===== config.mk =====
export PLATFORM = ihp-sg13g2
export DESIGN_NAME = wb_result_stage
export DESIGN_NICKNAME = d
export VERILOG_FILES = /design/src/rtl/wb_result_stage.sv
export SDC_FILE = /design/constraint.sdc
export NUM_CORES = 1
export LEC_CHECK = 0
export BUFFER_PORTS_ARGS = -buffer_cell sg13g2_buf_2
export CORE_ASPECT_RATIO = 0.5
export CORE_MARGIN = 20
export CORE_UTILIZATION = 42
export DETAILED_ROUTE_END_ITERATION = 8
export PLACE_DENSITY = 0.88
export RECOVER_POWER = 50
export SLEW_MARGIN = 20
export SYNTH_ARGS = -nofsm -noshare
export SYNTH_HDL_FRONTEND = slang
export SYNTH_SLANG_ARGS = --single-unit

===== constraint.sdc =====
create_clock -name clk_i -period 0.9 [get_ports clk_i]
set_input_delay 0.09 -clock clk_i [delete_from_list [all_inputs] [get_ports clk_i]]
set_output_delay 0.09 -clock clk_i [all_outputs]
set_load 0.1 [all_outputs]

===== src/rtl/wb_result_stage.sv =====
// Registered writeback result-source mux for the RV32I core.
// It stalls upstream while a load is pending. Define WB_TIMEOUT_EN to add a load-wait timeout with err_o.
module wb_result_stage #(
   parameter int unsigned DATA_WIDTH     = 32,
   parameter int unsigned NUM_SRC        = 5,
   parameter int unsigned SEL_WIDTH      = 3,
   parameter int unsigned MEM_SRC_IDX    = 1,
   parameter int unsigned ADDR_WIDTH     = 5,
   parameter int unsigned TIMEOUT_CYCLES = 16
) (
   input  logic                          clk_i,
   input  logic                          rst_ni,
   input  logic                          valid_i,
   output logic                          ready_o,
   input  logic [SEL_WIDTH-1:0]          result_src_flag_i,
   input  logic [NUM_SRC*DATA_WIDTH-1:0] src_data_i,
   input  logic [ADDR_WIDTH-1:0]         rd_addr_i,
   input  logic                          reg_write_i,
   input  logic                          mem_valid_i,
   output logic [DATA_WIDTH-1:0]         result_o,
   output logic [ADDR_WIDTH-1:0]         rd_addr_o,
   output logic                          reg_write_o,
   output logic                          valid_o,
   output logic                          err_o
);

   typedef enum logic {IDLE = 1'b0, WAIT_MEM = 1'b1} state_e;

   state_e                 state_q, state_d;
   logic [ADDR_WIDTH-1:0]  pend_rd_q, pend_rd_d;
   logic                   pend_we_q, pend_we_d;
   logic [DATA_WIDTH-1:0]  result_d, sel_word, mem_word;
   logic [ADDR_WIDTH-1:0]  rd_addr_d;
   logic                   reg_write_d, valid_d, err_d;
   logic                   accept, sel_is_mem;

`ifdef WB_TIMEOUT_EN
   localparam int unsigned CNT_W = $clog2(TIMEOUT_CYCLES + 1);
   logic [CNT_W-1:0] cnt_q, cnt_d;
`else
   // Timeout length has no meaning when the wait is unbounded.
   localparam int unsigned unused_timeout_cycles = TIMEOUT_CYCLES;
`endif

   assign ready_o    = (state_q == IDLE);
   assign accept     = valid_i && ready_o;
   assign sel_is_mem = (result_src_flag_i == SEL_WIDTH'(MEM_SRC_IDX));
   assign mem_word   = src_data_i[MEM_SRC_IDX*DATA_WIDTH +: DATA_WIDTH];

   // Source mux; illegal select codes yield zero.
   always_comb begin
      sel_word = '0;
      for (int unsigned k = 0; k < NUM_SRC; k++) begin
         if (result_src_flag_i == SEL_WIDTH'(k)) sel_word = src_data_i[k*DATA_WIDTH +: DATA_WIDTH];
      end
   end

   // Next state and next output values.
   always_comb begin
      state_d     = state_q;
      result_d    = result_o;
      rd_addr_d   = rd_addr_o;
      reg_write_d = 1'b0;
      valid_d     = 1'b0;
      err_d       = 1'b0;
      pend_rd_d   = pend_rd_q;
      pend_we_d   = pend_we_q;
`ifdef WB_TIMEOUT_EN
      cnt_d       = cnt_q;
`endif
      case (state_q)
         IDLE: begin
            if (accept) begin
               if (sel_is_mem && !mem_valid_i) begin
                  state_d   = WAIT_MEM;
                  pend_rd_d = rd_addr_i;
                  pend_we_d = reg_write_i && (rd_addr_i != '0);
`ifdef WB_TIMEOUT_EN
                  cnt_d     = '0;
`endif
               end else begin
                  result_d    = sel_word;
                  rd_addr_d   = rd_addr_i;
                  reg_write_d = reg_write_i && (rd_addr_i != '0);
                  valid_d     = 1'b1;
               end
            end
         end
         WAIT_MEM: begin
            if (mem_valid_i) begin
               result_d    = mem_word;
               rd_addr_d   = pend_rd_q;
               reg_write_d = pend_we_q;
               valid_d     = 1'b1;
               state_d     = IDLE;
            end
`ifdef WB_TIMEOUT_EN
            else if (cnt_q == CNT_W'(TIMEOUT_CYCLES - 1)) begin
               result_d = '0;
               valid_d  = 1'b1;
               err_d    = 1'b1;
               state_d  = IDLE;
            end else begin
               cnt_d = cnt_q + CNT_W'(1);
            end
`endif
         end
         default: state_d = IDLE;
      endcase
   end

   always_ff @(posedge clk_i or negedge rst_ni) begin
      if (!rst_ni) begin
         state_q     <= IDLE;
         pend_rd_q   <= '0;
         pend_we_q   <= 1'b0;
         result_o    <= '0;
         rd_addr_o   <= '0;
         reg_write_o <= 1'b0;
         valid_o     <= 1'b0;
         err_o       <= 1'b0;
`ifdef WB_TIMEOUT_EN
         cnt_q       <= '0;
`endif
      end else begin
         state_q     <= state_d;
         pend_rd_q   <= pend_rd_d;
         pend_we_q   <= pend_we_d;
         result_o    <= result_d;
         rd_addr_o   <= rd_addr_d;
         reg_write_o <= reg_write_d;
         valid_o     <= valid_d;
         err_o       <= err_d;
`ifdef WB_TIMEOUT_EN
         cnt_q       <= cnt_d;
`endif
      end
   end

endmodule


===== ihp-sg13g2_excerpts/config.mk =====
# From ihp-sg13g2/config.mk (excerpt)
# A value set with ?= is a default, which the design's own settings replace.
export DONT_USE_CELLS += \
sg13g2_lgcp_1 \
sg13g2_sighold \
sg13g2_slgcp_1 \
sg13g2_dfrbp_2
export MIN_ROUTING_LAYER    ?= Metal2
export MAX_ROUTING_LAYER    ?= Metal5

===== ihp-sg13g2_excerpts/tech.lef =====
# From ihp-sg13g2/lef/sg13g2_tech.lef (excerpt)
LAYER Metal1
  TYPE ROUTING ;
  DIRECTION HORIZONTAL ;
  PITCH 0.42 ;
  WIDTH 0.16 ;
END Metal1
LAYER Metal2
  TYPE ROUTING ;
  DIRECTION VERTICAL ;
  PITCH 0.48 ;
  WIDTH 0.20 ;
END Metal2
LAYER Metal3
  TYPE ROUTING ;
  DIRECTION HORIZONTAL ;
  PITCH 0.42 ;
  WIDTH 0.20 ;
END Metal3
LAYER Metal4
  TYPE ROUTING ;
  DIRECTION VERTICAL ;
  PITCH 0.48 ;
  WIDTH 0.20 ;
END Metal4
LAYER Metal5
  TYPE ROUTING ;
  DIRECTION HORIZONTAL ;
  PITCH 0.42 ;
  WIDTH 0.20 ;
END Metal5
# From ihp-sg13g2/lef/sg13g2_stdcell.lef (excerpt)
SITE CoreSite
  CLASS CORE ;
  SIZE 0.48 BY 3.78 ;
END CoreSite

===== ihp-sg13g2_excerpts/setRC.tcl =====
# From ihp-sg13g2/setRC.tcl (excerpt)
# kohm/um and pF/um, for estimates until the routed wires are extracted.
set_layer_rc -layer Metal2 -resistance 2.53519E-03 -capacitance 1.69121E-04
set_layer_rc -layer Metal3 -resistance 1.54329E-03 -capacitance 1.82832E-04
set_layer_rc -layer Metal4 -resistance 6.31424E-04 -capacitance 1.66454E-04
set_layer_rc -layer Metal5 -resistance 6.84051E-04 -capacitance 8.57431E-05
set_wire_rc -signal -resistance 2.07259E-03 -capacitance 1.73072E-04
set_wire_rc -clock -resistance 2.48603E-03 -capacitance 1.44812E-04

===== ihp-sg13g2_excerpts/cells.lib =====
/* An excerpt, not the whole library; the values are those that the flow read. It holds, for a
   selection of cell families, the type with the most total area after synthesis (run 1). Some cells
   of the worst setup path after synthesis (run 1) are included. Some of that path's arcs have their
   delay table, with only the index points near the path's slews and loads. Of an arc's conditions,
   only those that set its delay on the path are kept. Other cells, attributes and tables are
   omitted. */
/* ihp-sg13g2/lib/sg13g2_stdcell_typ_1p20V_25C.lib */
library (sg13g2_stdcell_typ_1p20V_25C) {
  delay_model : table_lookup;
  capacitive_load_unit (1,pf);
  leakage_power_unit : "1pW";
  time_unit : "1ns";
  voltage_unit : "1V";
  input_threshold_pct_fall : 50;
  input_threshold_pct_rise : 50;
  nom_temperature : 25;
  nom_voltage : 1.2;
  output_threshold_pct_fall : 50;
  output_threshold_pct_rise : 50;
  slew_lower_threshold_pct_fall : 20;
  slew_lower_threshold_pct_rise : 20;
  slew_upper_threshold_pct_fall : 80;
  slew_upper_threshold_pct_rise : 80;
  operating_conditions (sg13g2_stdcell_typ_1p20V_25C) {
    process : 1;
    temperature : 25;
    voltage : 1.2;
  }
  lu_table_template (TIMING_DELAY_7x7ds1) {
    variable_1 : input_net_transition;
    variable_2 : total_output_net_capacitance;
  }
  cell (sg13g2_a221oi_1) {
    area : 14.5152;
    pin (Y) {
      direction : "output";
      function : "!((A1*A2)+(B1*B2)+C1)";
      max_capacitance : 0.3;
      timing () {
        related_pin : "A2";
        timing_sense : negative_unate;
        timing_type : combinational;
        when : "(A1 * B1 * !B2 * !C1)";
        cell_rise (TIMING_DELAY_7x7ds1) {
          index_1 ("0.0186, 0.0966, 0.174");
          index_2 ("0.001, 0.0234, 0.039");
          values ( \
            "0.118621, 0.318279, 0.455509", \
            "0.148888, 0.349803, 0.48724", \
            "0.16945, 0.373222, 0.510878" \
          );
        }
      }
    }
    pin (A1) {
      direction : "input";
      capacitance : 0.00296655;
    }
    pin (A2) {
      direction : "input";
      capacitance : 0.00300247;
    }
    pin (B1) {
      direction : "input";
      capacitance : 0.00292453;
    }
    pin (B2) {
      direction : "input";
      capacitance : 0.00302059;
    }
    pin (C1) {
      direction : "input";
      capacitance : 0.0028559;
    }
  }
  cell (sg13g2_buf_16) {
    area : 45.36;
    pin (X) {
      direction : "output";
      function : "A";
      max_capacitance : 4.8;
      timing () {
        related_pin : "A";
        timing_sense : positive_unate;
        timing_type : combinational;
        cell_fall (TIMING_DELAY_7x7ds1) {
          index_1 ("0.0186, 0.0966");
          index_2 ("0.001, 0.3744");
          values ( \
            "0.0631229, 0.12956", \
            "0.100157, 0.167888" \
          );
        }
      }
    }
    pin (A) {
      direction : "input";
      capacitance : 0.0170499;
    }
  }
  cell (sg13g2_buf_4) {
    area : 14.5152;
    pin (X) {
      direction : "output";
      function : "A";
      max_capacitance : 1.2;
      timing () {
        related_pin : "A";
        timing_sense : positive_unate;
        timing_type : combinational;
        cell_fall (TIMING_DELAY_7x7ds1) {
          index_1 ("0.0186, 0.0966, 0.174");
          index_2 ("0.001, 0.0936, 0.156");
          values ( \
            "0.0624446, 0.126646, 0.162059", \
            "0.0998451, 0.165055, 0.200625", \
            "0.124525, 0.191821, 0.227359" \
          );
        }
      }
    }
    pin (A) {
      direction : "input";
      capacitance : 0.00370215;
    }
  }
  cell (sg13g2_dfrbpq_1) {
    area : 48.9888;
    cell_leakage_power : 510.516;
    pin (Q) {
      direction : "output";
      function : "IQ";
      max_capacitance : 0.3;
      timing () {
        related_pin : "CLK";
        timing_sense : non_unate;
        timing_type : rising_edge;
        cell_fall (TIMING_DELAY_7x7ds1) {
          index_1 ("0.0186, 0.0966");
          index_2 ("0.0234, 0.039, 0.0648");
          values ( \
            "0.209118, 0.243731, 0.300859", \
            "0.246853, 0.281603, 0.338701" \
          );
        }
      }
    }
    pin (CLK) {
      direction : "input";
      capacitance : 0.00276968;
    }
    pin (D) {
      direction : "input";
      capacitance : 0.00141962;
    }
    pin (RESET_B) {
      direction : "input";
      capacitance : 0.00508666;
    }
    ff (IQ,IQN) {
      clear : "RESET_B'";
      clocked_on : "CLK";
      next_state : "D";
    }
  }
  cell (sg13g2_mux2_1) {
    area : 18.144;
    cell_leakage_power : 246.339;
    pin (X) {
      direction : "output";
      function : "(!S*A0)+(S*A1)";
      max_capacitance : 0.3;
    }
    pin (A0) {
      direction : "input";
      capacitance : 0.00278055;
    }
    pin (A1) {
      direction : "input";
      capacitance : 0.00288461;
    }
    pin (S) {
      direction : "input";
      capacitance : 0.00505031;
    }
  }
  cell (sg13g2_nand2_1) {
    area : 7.2576;
    cell_leakage_power : 81.2456;
    pin (Y) {
      direction : "output";
      function : "!(A*B)";
      max_capacitance : 0.3;
    }
    pin (A) {
      direction : "input";
      capacitance : 0.00288593;
    }
    pin (B) {
      direction : "input";
      capacitance : 0.00297812;
    }
  }
  cell (sg13g2_o21ai_1) {
    area : 9.072;
    pin (Y) {
      direction : "output";
      function : "!((A1+A2)*B1)";
      max_capacitance : 0.3;
      timing () {
        related_pin : "A2";
        timing_sense : negative_unate;
        timing_type : combinational;
        cell_fall (TIMING_DELAY_7x7ds1) {
          index_1 ("0.0966, 0.174");
          index_2 ("0.001, 0.0234");
          values ( \
            "0.0625656, 0.168741", \
            "0.0752713, 0.197652" \
          );
        }
      }
    }
    pin (A1) {
      direction : "input";
      capacitance : 0.00337155;
    }
    pin (A2) {
      direction : "input";
      capacitance : 0.0033406;
    }
    pin (B1) {
      direction : "input";
      capacitance : 0.00320963;
    }
  }
}

* Word-level counts from Yosys, hierarchy flattened
Index checks and enable logic that the tools add are counted.
** Word-level totals
- Bits in registers :: 46
- Bits of input ports :: 173
- Output and inout port bits :: 41
- Word-level logic and storage cells :: 48
** Cells by class
- Eq/ne operators :: 7
- Muxes and demuxes :: 25
- Bitwise logic cells :: 1
- Reduce and logical (&&, ||, !) cells :: 8
** Operators with widths (number)
- 2-to-1 mux 32 bit :: 8
- one-hot mux 32 bit (2 select lines) :: 1
- 2-to-1 mux 5 bit :: 3
- one-hot mux 5 bit (2 select lines) :: 1
- 2-to-1 mux 1 bit :: 9
- equality test 3 x 2 -> 1 bit, second input constant :: 2
- one-hot mux 1 bit (2 select lines) :: 3
- AND reduction 3 bit :: 2
- nonzero test 5 bit :: 1
- != test 2 bit, second input constant :: 2
- equality test 3 x 1 -> 1 bit, second input constant :: 1
- equality test 3 bit, second input constant :: 1
- logical AND 1 bit :: 3
- zero test 3 bit :: 1
- != test 2 x 1 -> 1 bit, second input constant :: 1
- zero test 1 bit :: 1
- inverter 1 bit :: 1

* Depth between registers and ports, before layout
Gate-level depths: netlist (run 1).
- Word-level depth :: 9
- Mapped depth :: 7
- Mapped depth without buffers :: 4

* Least setup slack after synthesis (run 1)
Ideal clock, no wire load.
- Path kind :: reg2reg
- Start point :: register state_q
- End point :: register result_o[17]
- Setup time :: 123 ps
- Arrival time :: 805 ps
- Required time :: 777 ps
- Path slack :: -29 ps
- Cell stages (with the launch flop) :: 7
- Path buffers :: 3
- Period minus slack after synthesis :: 929 ps
- Cells stage by stage :: dfrbpq_1 -> buf_16 -> a21o_1 -> buf_4 -> buf_16 -> a221oi_1 -> o21ai_1
** Between the ends
- Longest elaborated chain between the ends :: 4
- Elaborated cells between the ends (all ways) :: 7
- Those cells by class :: eq/ne: 3; mux: 1; bitwise: 1; reduce/logical: 2
** Ends and longest elaborated chain
- start, declared :: line 29 : state_e state_q, state_d;
- start signal, assigned :: line 126 : state_q <= state_d;
- inverter 1 bit (no line)
- logical AND 1 bit :: line 46 : assign accept = valid_i && ready_o;
- != test 2 x 1 -> 1 bit (no line)
- AND reduction 3 bit (no line)
- end signal, assigned :: line 129 : result_o <= result_d;
- end, declared :: line 20 : output logic [DATA_WIDTH-1:0] result_o,
Several ways; a longest one is shown, not always the timed one.
A chain may end at the register's enable or synchronous reset.

* Worst setup path in the final report (run 1)
- Start point :: register state_q
- End point :: register result_o[0]
Same word-level chain as after synthesis.

* The excerpt's cells in the synthesized netlist (run 1)
** Instances and area
- dfrbpq_1 :: number 46, total area 2253.5 µm²
- mux2_1 :: number 49, total area 889.1 µm²
- nand2_1 :: number 65, total area 471.7 µm²
- a221oi_1 :: number 31, total area 450.0 µm²
- o21ai_1 :: number 36, total area 326.6 µm²
- buf_16 :: number 4, total area 181.4 µm²
- buf_4 :: number 5, total area 72.6 µm²
- other types (16) :: number 106, total area 1041.4 µm²
- total :: number 342, total area 5686.3 µm²

* Worst setup path after synthesis (run 1), arc by arc
Ideal clock, no wire load.
** Start of the path
- Path kind :: reg2reg
- Clock arrival at the launching flip-flop :: 0.0000 ns
** Arcs
- dfrbpq_1 :: arc CLK -> Q, edges rise -> fall, slew at the input 0.0000 ns, load 0.0243 pF, cell delay 0.2020 ns
- buf_16 :: arc A -> X, edges fall -> fall, slew at the input 0.0813 ns, load 0.0419 pF, cell delay 0.1003 ns
- a21o_1 :: arc B1 -> X, edges fall -> fall, slew at the input 0.0258 ns, load 0.0036 pF, cell delay 0.1005 ns
- buf_4 :: arc A -> X, edges fall -> fall, slew at the input 0.0292 ns, load 0.0562 pF, cell delay 0.1059 ns
- buf_16 :: arc A -> X, edges fall -> fall, slew at the input 0.0567 ns, load 0.0296 pF, cell delay 0.0864 ns
- a221oi_1 :: arc A2 -> Y, edges fall -> rise, slew at the input 0.0228 ns, load 0.0035 pF, cell delay 0.1428 ns
- o21ai_1 :: arc A2 -> Y, edges rise -> fall, slew at the input 0.1143 ns, load 0.0014 pF, cell delay 0.0676 ns
** End of the path
- Arrival time :: 0.8054 ns
- Required time :: 0.7766 ns
- Path slack :: -0.0288 ns

==> metrics.cfg, run 1 <==
[yosys]
yosysUniqueCellTypes=23
netlist_instances=342
ys_seq_area_share_pct=39.6
synthTopCellsByArea=dfrbpq_1, mux2_1, nand2_1
synth_top_area_share_pct=39.6
ys_warn_count=1
synth_flop_cell=dfrbpq_1
synth.avg_cell_area_um2=16.6
synth_nets=515
yosysTopAreaCell=dfrbpq_1
synth_commonest_cells=nand2_1, mux2_1, dfrbpq_1
syn_area_um2=5690
yosysMostFrequentCell=nand2_1
synth-seq-cells=46

[worst_setup_path]
worstSetupStartpointType=register
reg2reg_slack_ps=-130
startpoint=state_q
cp.arrival_ps=1060
crit_required_ps=930
path_max_fanout=8
crit_type=reg -> reg
end_kind=register
worstReg2RegStart=state_q

[route]
drtIter0Drc=160
ant_nets=0
wl_um=18000
wire_per_inst_um=29.9
vias=3439
wirelength_metal2_um=11300
avgViaCountPerCell=5.72
drt_first_pass_iters=4
wl_metal4_um=713
drc=0
wl_metal3_um=5930

[timing]
setup_tns_ps=-4120
worst_slew_pin_slew_ps=316
max_freq_mhz=969
slew_headroom_pct=87.4
fin_crit_sh_pct=115
timing.final.crit_period_ps=1030
finalClockSkew_ps=2.33
rsz0062_at_grt=yes
hold_viol=0
slew_viol_final=0
fin_ws_ps=-132
setup_viol=43
drv_fanout=0
holdWs_ps=123

[finish]
nets=774
drive_gt1_share_pct=49.4
n_antenna_cell=0
area_growth_pct=50.7
final_area_um2=8570

[place]
preCtsSetupSlack_ps=-100
post_dp_cell_area_um2=7840
port_buffers=212
gp_congestion=0.570
dp_hpwl_um=14800

[power_and_ir_drop]
p_total_mw=6.79
p_per_area_nw_per_um2=792
ir_drop_mv=13.0
p_leak_nw=358

[cts]
htree_levels=3
path_clk_slew_ps=30
clk_latency_ps=170
clock-sinks=46
cts-root-buf=buf_8
cts_tree=built
max-clock-path-buffers=2
cts_hold_buf=0
cts-buffers-inserted=9

[global_routing]
grtUsageTotal_pct=9.21
grt_pass1_vias=3386
grt_pass1_wl_um=25500
grt_max_degree=9
antenna_found_initial=0
gr-total-overflow=0

[outcome]
violations=setup timing
status=finished, violations left

[floorplan]
start_util_pct=43.6
taps=0
die_x_um=205
num_rows=21
die_y_um=122
core-area_um2=13000
dieArea_um2=25000
boundaryPins=214

[worst_hold_path]
holdCritStartpoint=src_data_i[41]
min_path_type=in -> reg

[run]
maxCapViolCount=0

## cells in the final DEF, fill, tap and decap left out
cell type	n
buf_2	215
mux2_1	49
dfrbpq_1	45
o21ai_1	36
nand2_1	35
nand2b_1	32
a21oi_1	31
a221oi_1	31
nand2_2	30
buf_1	30
buf_8	28
buf_4	10
buf_16	7
inv_1	5
nand3_1	2
a22oi_1	2
inv_2	1
or2_1	1
inv_4	1
or4_1	1
nor2_2	1
nor2b_1	1
nor2b_2	1
a21o_1	1
nor3_2	1
or3_1	1
a21oi_2	1
tielo	1
dfrbpq_2	1
## routing by layer
layer	track usage (%)	vias up	share of wire [%]
Metal4	0.376	0	4.0
Metal2	27.9	1554	63
Metal1	-	1780	-
Metal5	0	-	0
Metal3	11.2	105	33
## kinds of logic after synthesis
logic type | after synthesis | synth area share, %
other cells | 1 | 0.128
compound gates | 102 | 19.4
mux | 49 | 15.6
simple gates | 106 | 15.2
buf+inv | 38 | 10.1
flops | 46 | 39.6
## cell type report
type                       instances  area [µm²]
sequential                        46        2260
clock inverter                     2        10.9
multi-input combinational        257        2970
inverter                           5        34.5
clock buffer                       9         212
fill                             643        4460
tie                                1        7.26
timing repair buffer             281        3080
## timing repair
action	CTS	global route
setup buffers	2	0
hold endpoints to repair	0	0
pin swaps	1	0
resized for setup	53	17
setup endpoints to repair	45	46
## worst max-delay path: stages (launching register included)
cell	delay, ps
dfrbpq_2	200
mux2_1	170
o21ai_1	140
buf_8	200
buf_16	90
nand2_2	50
o21ai_1	50
## final timing paths
check	to	depth (start not counted)
min in group asynchronous	rd_addr_o[0]	1
worst max-delay path	result_o[0]	6
worst max register to register	result_o[0]	6
max in group asynchronous	result_o[16]	3
worst min-delay path	result_o[9]	3
worst min register to register	result_o[7]	2
## through the flow
step	instances	util [%]
6_report	601	65.8
5_1_grt	601	65.8
4_1_cts	601	65.0
3_5_place_dp	588	60.2
3_3_place_gp	588	60.2
2_1_floorplan	342	-
## sequential cells by signal (all words and copies together) (netlist names)
signal	count
rd_addr_o	5
valid_o	1
pend_rd_q	5
state_q	1
result_o	32
reg_write_o	1
pend_we_q	1
## report_power, final
group          switching, mW  internal (mW)
combinational           1.43          0.826
sequential             0.129           3.17
clock                  0.493          0.741
No activity file was read; power rests on OpenSTA's default activity.
==> inputs of run 2 (changes only) <==
CORE_UTILIZATION = 46   (was 42)
PLACE_DENSITY = default   (was 0.88)
PLACE_DENSITY_LB_ADDON = 0.3   (was default)
SKIP_LAST_GASP = 1   (was default)
clock period = 1.1 ns   (was 0.9 ns; I/O delays follow)
==> run 2 against run 1 <==
- the run now ends clean
- count of clock-buffer cells in the layout unchanged
- register-to-register slack gained 220 ps
- flip-flop and latch count is the same
- clock skew down 0.85 ps
- design area down 8.6%
- wire length is 12% lower
- setup slack improved by 220 ps
- sequential share of layout area up 2.5 points
- sequential power down 19%
- critical path type unchanged
==> metrics.cfg, run 2 (synthesis results as in run 1) <==
[power_and_ir_drop]
p_leak_nw=306
ir_drop_mv=13.1
p_per_area_nw_per_um2=675

[floorplan]
num_rows=20
die_y_um=119
boundaryPins=214
die_x_um=197
core-area_um2=11900
dieArea_um2=23400
taps=0
start_util_pct=47.9

[worst_setup_path]
cp.arrival_ps=1050
worstSetupStartpointType=register
crit_type=reg -> reg
end_kind=register
worstReg2RegStart=state_q
path_max_fanout=8
crit_required_ps=1140
startpoint=state_q

[global_routing]
grt_max_degree=9
antenna_found_initial=0
grtUsageTotal_pct=8.91
grt_pass1_vias=3400
gr-total-overflow=0
grt_pass1_wl_um=23600

[finish]
final_core_util_pct=66.0
drive_gt1_share_pct=38.2
layout_commonest_cell=buf_2
final_area_um2=7830
largestRegisters=result_o (32), pend_rd_q (5), rd_addr_o (5)
n_antenna_cell=0
mostFrequentLayoutCells=buf_2, nand2_1, buf_1
largest_reg_flops=32
stdcell_count=595
top_register=result_o
area_growth_pct=37.7
nets=768

[outcome]
status=completed

[route]
wl_metal4_um=259
wire_per_inst_um=26.5
wl_um=15800
vias=3193
ant_nets=0
drtIter0Drc=94
drt_first_pass_iters=4
avgViaCountPerCell=5.37
wl_metal3_um=7060
drc=0
wirelength_metal2_um=8480

[worst_hold_path]
holdCritStartpoint=mem_valid_i
min_path_type=in -> reg

[timing]
setup_tns_ps=0
finalClockSkew_ps=1.48
slew_viol_final=0
drv_fanout=0
worst_slew_pin_slew_ps=445
rsz0062_at_grt=no
hold_viol=0
fin_ws_ps=88.3
slew_headroom_pct=82.3
max_freq_mhz=988
fin_crit_sh_pct=92.0
timing.final.crit_period_ps=1010
setup_viol=0

[run]
maxCapViolCount=0

[cts]
path_clk_slew_ps=30
max-clock-path-buffers=2
cts-buffers-inserted=9
cts_tree=built
clk_latency_ps=170
cts-root-buf=buf_8
clock-sinks=46
htree_levels=3

[place]
post_dp_cell_area_um2=7620
dp_hpwl_um=13900
post-place-cells=581
port_buffers=212
gp_congestion=0.616
preCtsSetupSlack_ps=22.7

run 2: cell types whose count changed in the layout (fill, tap and decap cells not counted), moves of 2 or more:
cell,delta
buf_16,-7
buf_2,-8
buf_8,-15
nand2_1,+30
nand2_2,-30
inv_1,+2
buf_4,-6
buf_1,+30
run 2: final cells by class:
| class | count | area (µm²) |
|---|---|---|
| Inverter | 5 | 27.2 |
| Clock inverter | 2 | 10.9 |
| Fill cell | 622 | 4040 |
| Timing Repair Buffer | 275 | 2470 |
| Tie cell | 1 | 7.26 |
| Multi-Input combinational cell | 257 | 2850 |
| Clock buffer | 9 | 212 |
| Sequential cell | 46 | 2260 |
run 2: path summary, 6_finish.rpt:
kind / end / slack [ps] / depth (start not counted)
min in group asynchronous: pend_rd_q[1] / 180 / 1
min reg2reg: result_o[31] / 280 / 2
max reg2reg: result_o[13] / 90 / 6
min: state_q / 140 / 2
max in group asynchronous: result_o[14] / 400 / 3
max: result_o[13] / 90 / 6
run 2: where the power goes:
part / switching [mW] / internal [mW] / total (mW)
clock: 0.390 / 0.606 / 0.996
combinational: 1.11 / 0.517 / 1.62
sequential: 0.0755 / 2.59 / 2.67
run 2: repair_timing:
item | in CTS | in global routing
gates resized for setup | 0 | 5
hold buffers | 0 | 0
setup endpoints to repair | 0 | 24
setup buffers | 0 | 3
run 2: metal layers:
layer / track usage (%) / vias up / share of wire (%)
Metal5: 0 / - / 0
Metal4: 0 / 0 / 1.6
Metal3: 14.6 / 47 / 45
Metal2: 21.9 / 1383 / 54
Metal1: - / 1763 / -
run 2: stage by stage:
| step | hold WS [ps] | total power, mW |
|---|---|---|
| floorplan | 184 | 3.86 |
| global placement | 271 | 4.32 |
| detailed placement | 275 | 4.34 |
| global route | 139 | 5.47 |
| finish | 141 | 5.29 |
| CTS | 124 | 5.34 |
run 2: critical path, cell delays in order (launching register included):
cell and delay, ps:
dfrbpq_2 210, mux2_1 170, o21ai_1 100, buf_2 170, buf_2 130, nand2_1 70, o21ai_1 40
==> inputs of run 3 (changes only) <==
CORE_UTILIZATION = 35   (was 46)
REMOVE_ABC_BUFFERS = 1   (was default)
==> run 3 against run 2 <==
- non-clock buffer count down 4
- count of clock-buffer cells in the layout unchanged
- sequential share of layout area down 0.22 points
- wire length up 8.9%
- die area up 23%
- flip-flop and latch count unchanged
- critical path depth up 1
- design area up 0.76%
==> metrics.cfg, run 3 (synthesis results as in run 1) <==
[outcome]
status=completed

[finish]
n_antenna_cell=0
regArea_um2=2260
layout_commonest_cell=buf_2
fillers=948
multiInputGateArea_um2=2850
nets=764
drive_gt1_share_pct=39.1
largestRegisters=result_o (32), pend_rd_q (5), rd_addr_o (5)
largest_reg_flops=32
top_register=result_o
final_core_util_pct=50.4
area_growth_pct=38.8
mostFrequentLayoutCells=buf_2, nand2_1, buf_1

[timing]
slew_viol_final=0
max_freq_mhz=974
fin_crit_sh_pct=93.4
setup_tns_ps=0
holdWs_ps=145
rsz0062_at_grt=no
worst_slew_pin_slew_ps=451
hold_viol=0
setup_viol=0
slew_headroom_pct=82.0
drv_fanout=0
timing.final.crit_period_ps=1030
finalClockSkew_ps=3.48

[worst_setup_path]
end_kind=register
crit_type=reg -> reg
path_max_fanout=8
crit_required_ps=1140
worstSetupStartpointType=register
cp.arrival_ps=1070

[floorplan]
start_util_pct=36.3
die_x_um=220
die_y_um=130
num_rows=23
core-area_um2=15600
taps=0
dieArea_um2=28700
boundaryPins=214

[route]
ant_nets=0
routed.top_layer=Metal4
avgViaCountPerCell=5.52
drtIter0Drc=136
vias=3261
wirelength_metal2_um=11100
drc=0
wl_metal4_um=306
drt_first_pass_iters=4
wire_per_inst_um=29.1
wl_um=17200
wl_metal3_um=5840

[power_and_ir_drop]
p_leak_nw=535
p_per_area_nw_per_um2=677
p_total_mw=5.34
ir_drop_mv=10.7

[global_routing]
grt_max_degree=9
antenna_found_initial=0
gr-total-overflow=0
grtUsageTotal_pct=7.85
grt_pass1_wl_um=25300
grt_pass1_vias=3431

[run]
maxCapViolCount=0

[cts]
clock-sinks=46
cts-root-buf=buf_8
path_clk_slew_ps=30
cts-buffers-inserted=9
clk_latency_ps=170
cts_tree=built
htree_levels=3
cts_setup_buffers=0
max-clock-path-buffers=2
cts_hold_buf=0

[place]
dp_hpwl_um=15200
gp_congestion=0.542
port_buffers=212

[worst_hold_path]
min_path_type=in -> reg

[run 3: cell count changes in the layout (fill, tap and decap cells not counted)]
cell,delta
buf_1,-8
buf_4,+7
buf_2,-6
buf_8,+3
[run 3: timing repair]
action / CTS / global route
hold endpoints to repair: 0 / 0
setup endpoints to repair: 0 / 17
resized for setup: 0 / 2
[run 3: worst paths after layout]
kind	from	end	slack, ps	cells past startpoint
worst max-delay path	state_q	result_o[27]	70	7
worst min-delay path	rd_addr_i[4]	pend_rd_q[4]	140	2
worst max register to register	state_q	result_o[27]	70	7
worst min register to register	result_o[25]	result_o[25]	280	2
max in group asynchronous	rst_ni	result_o[27]	360	3
min in group asynchronous	rst_ni	result_o[20]	280	1
[run 3: layer usage]
metal | vias to the layer above | GRT usage [%]
Metal1 | 1752 | -
Metal2 | 1466 | 22.4
Metal3 | 43 | 10.2
Metal4 | 0 | 0.214
Metal5 | - | 0
[run 3: final cells by class]
type | instances | area share, %
multi-input cells | 257 | 36.1
repair buffers | 271 | 32.0
flip-flops and latches | 46 | 28.6
clock buffers | 9 | 2.69
inverters | 5 | 0.345
clock inverters | 2 | 0.138
tie cells | 1 | 0.0920
[run 3: through the flow]
| step | std cells | setup WS, ps | instance area (µm²) |
|---|---|---|---|
| 2_1_floorplan | 309 | -1340 | 5140 |
| 3_3_place_gp | 580 | 53.8 | 7710 |
| 3_5_place_dp | 580 | 9.34 | 7710 |
| 4_1_cts | 591 | 38.8 | 7930 |
| 5_1_grt | 591 | 18.6 | 7890 |
| 6_report | 591 | 73.1 | 7890 |
[run 3: power breakdown]
part	switching (mW)	total, mW	internal, mW
clock network	0.404	1.01	0.606
registers	0.0810	2.67	2.59
logic	1.12	1.66	0.534
[run 3: worst max-delay path, stage by stage (launching register included)]
cell and delay (ps):
dfrbpq_2 210, mux2_1 170, o21ai_1 70, buf_2 140, buf_8 90, buf_1 110
nand2_1 80, o21ai_1 40
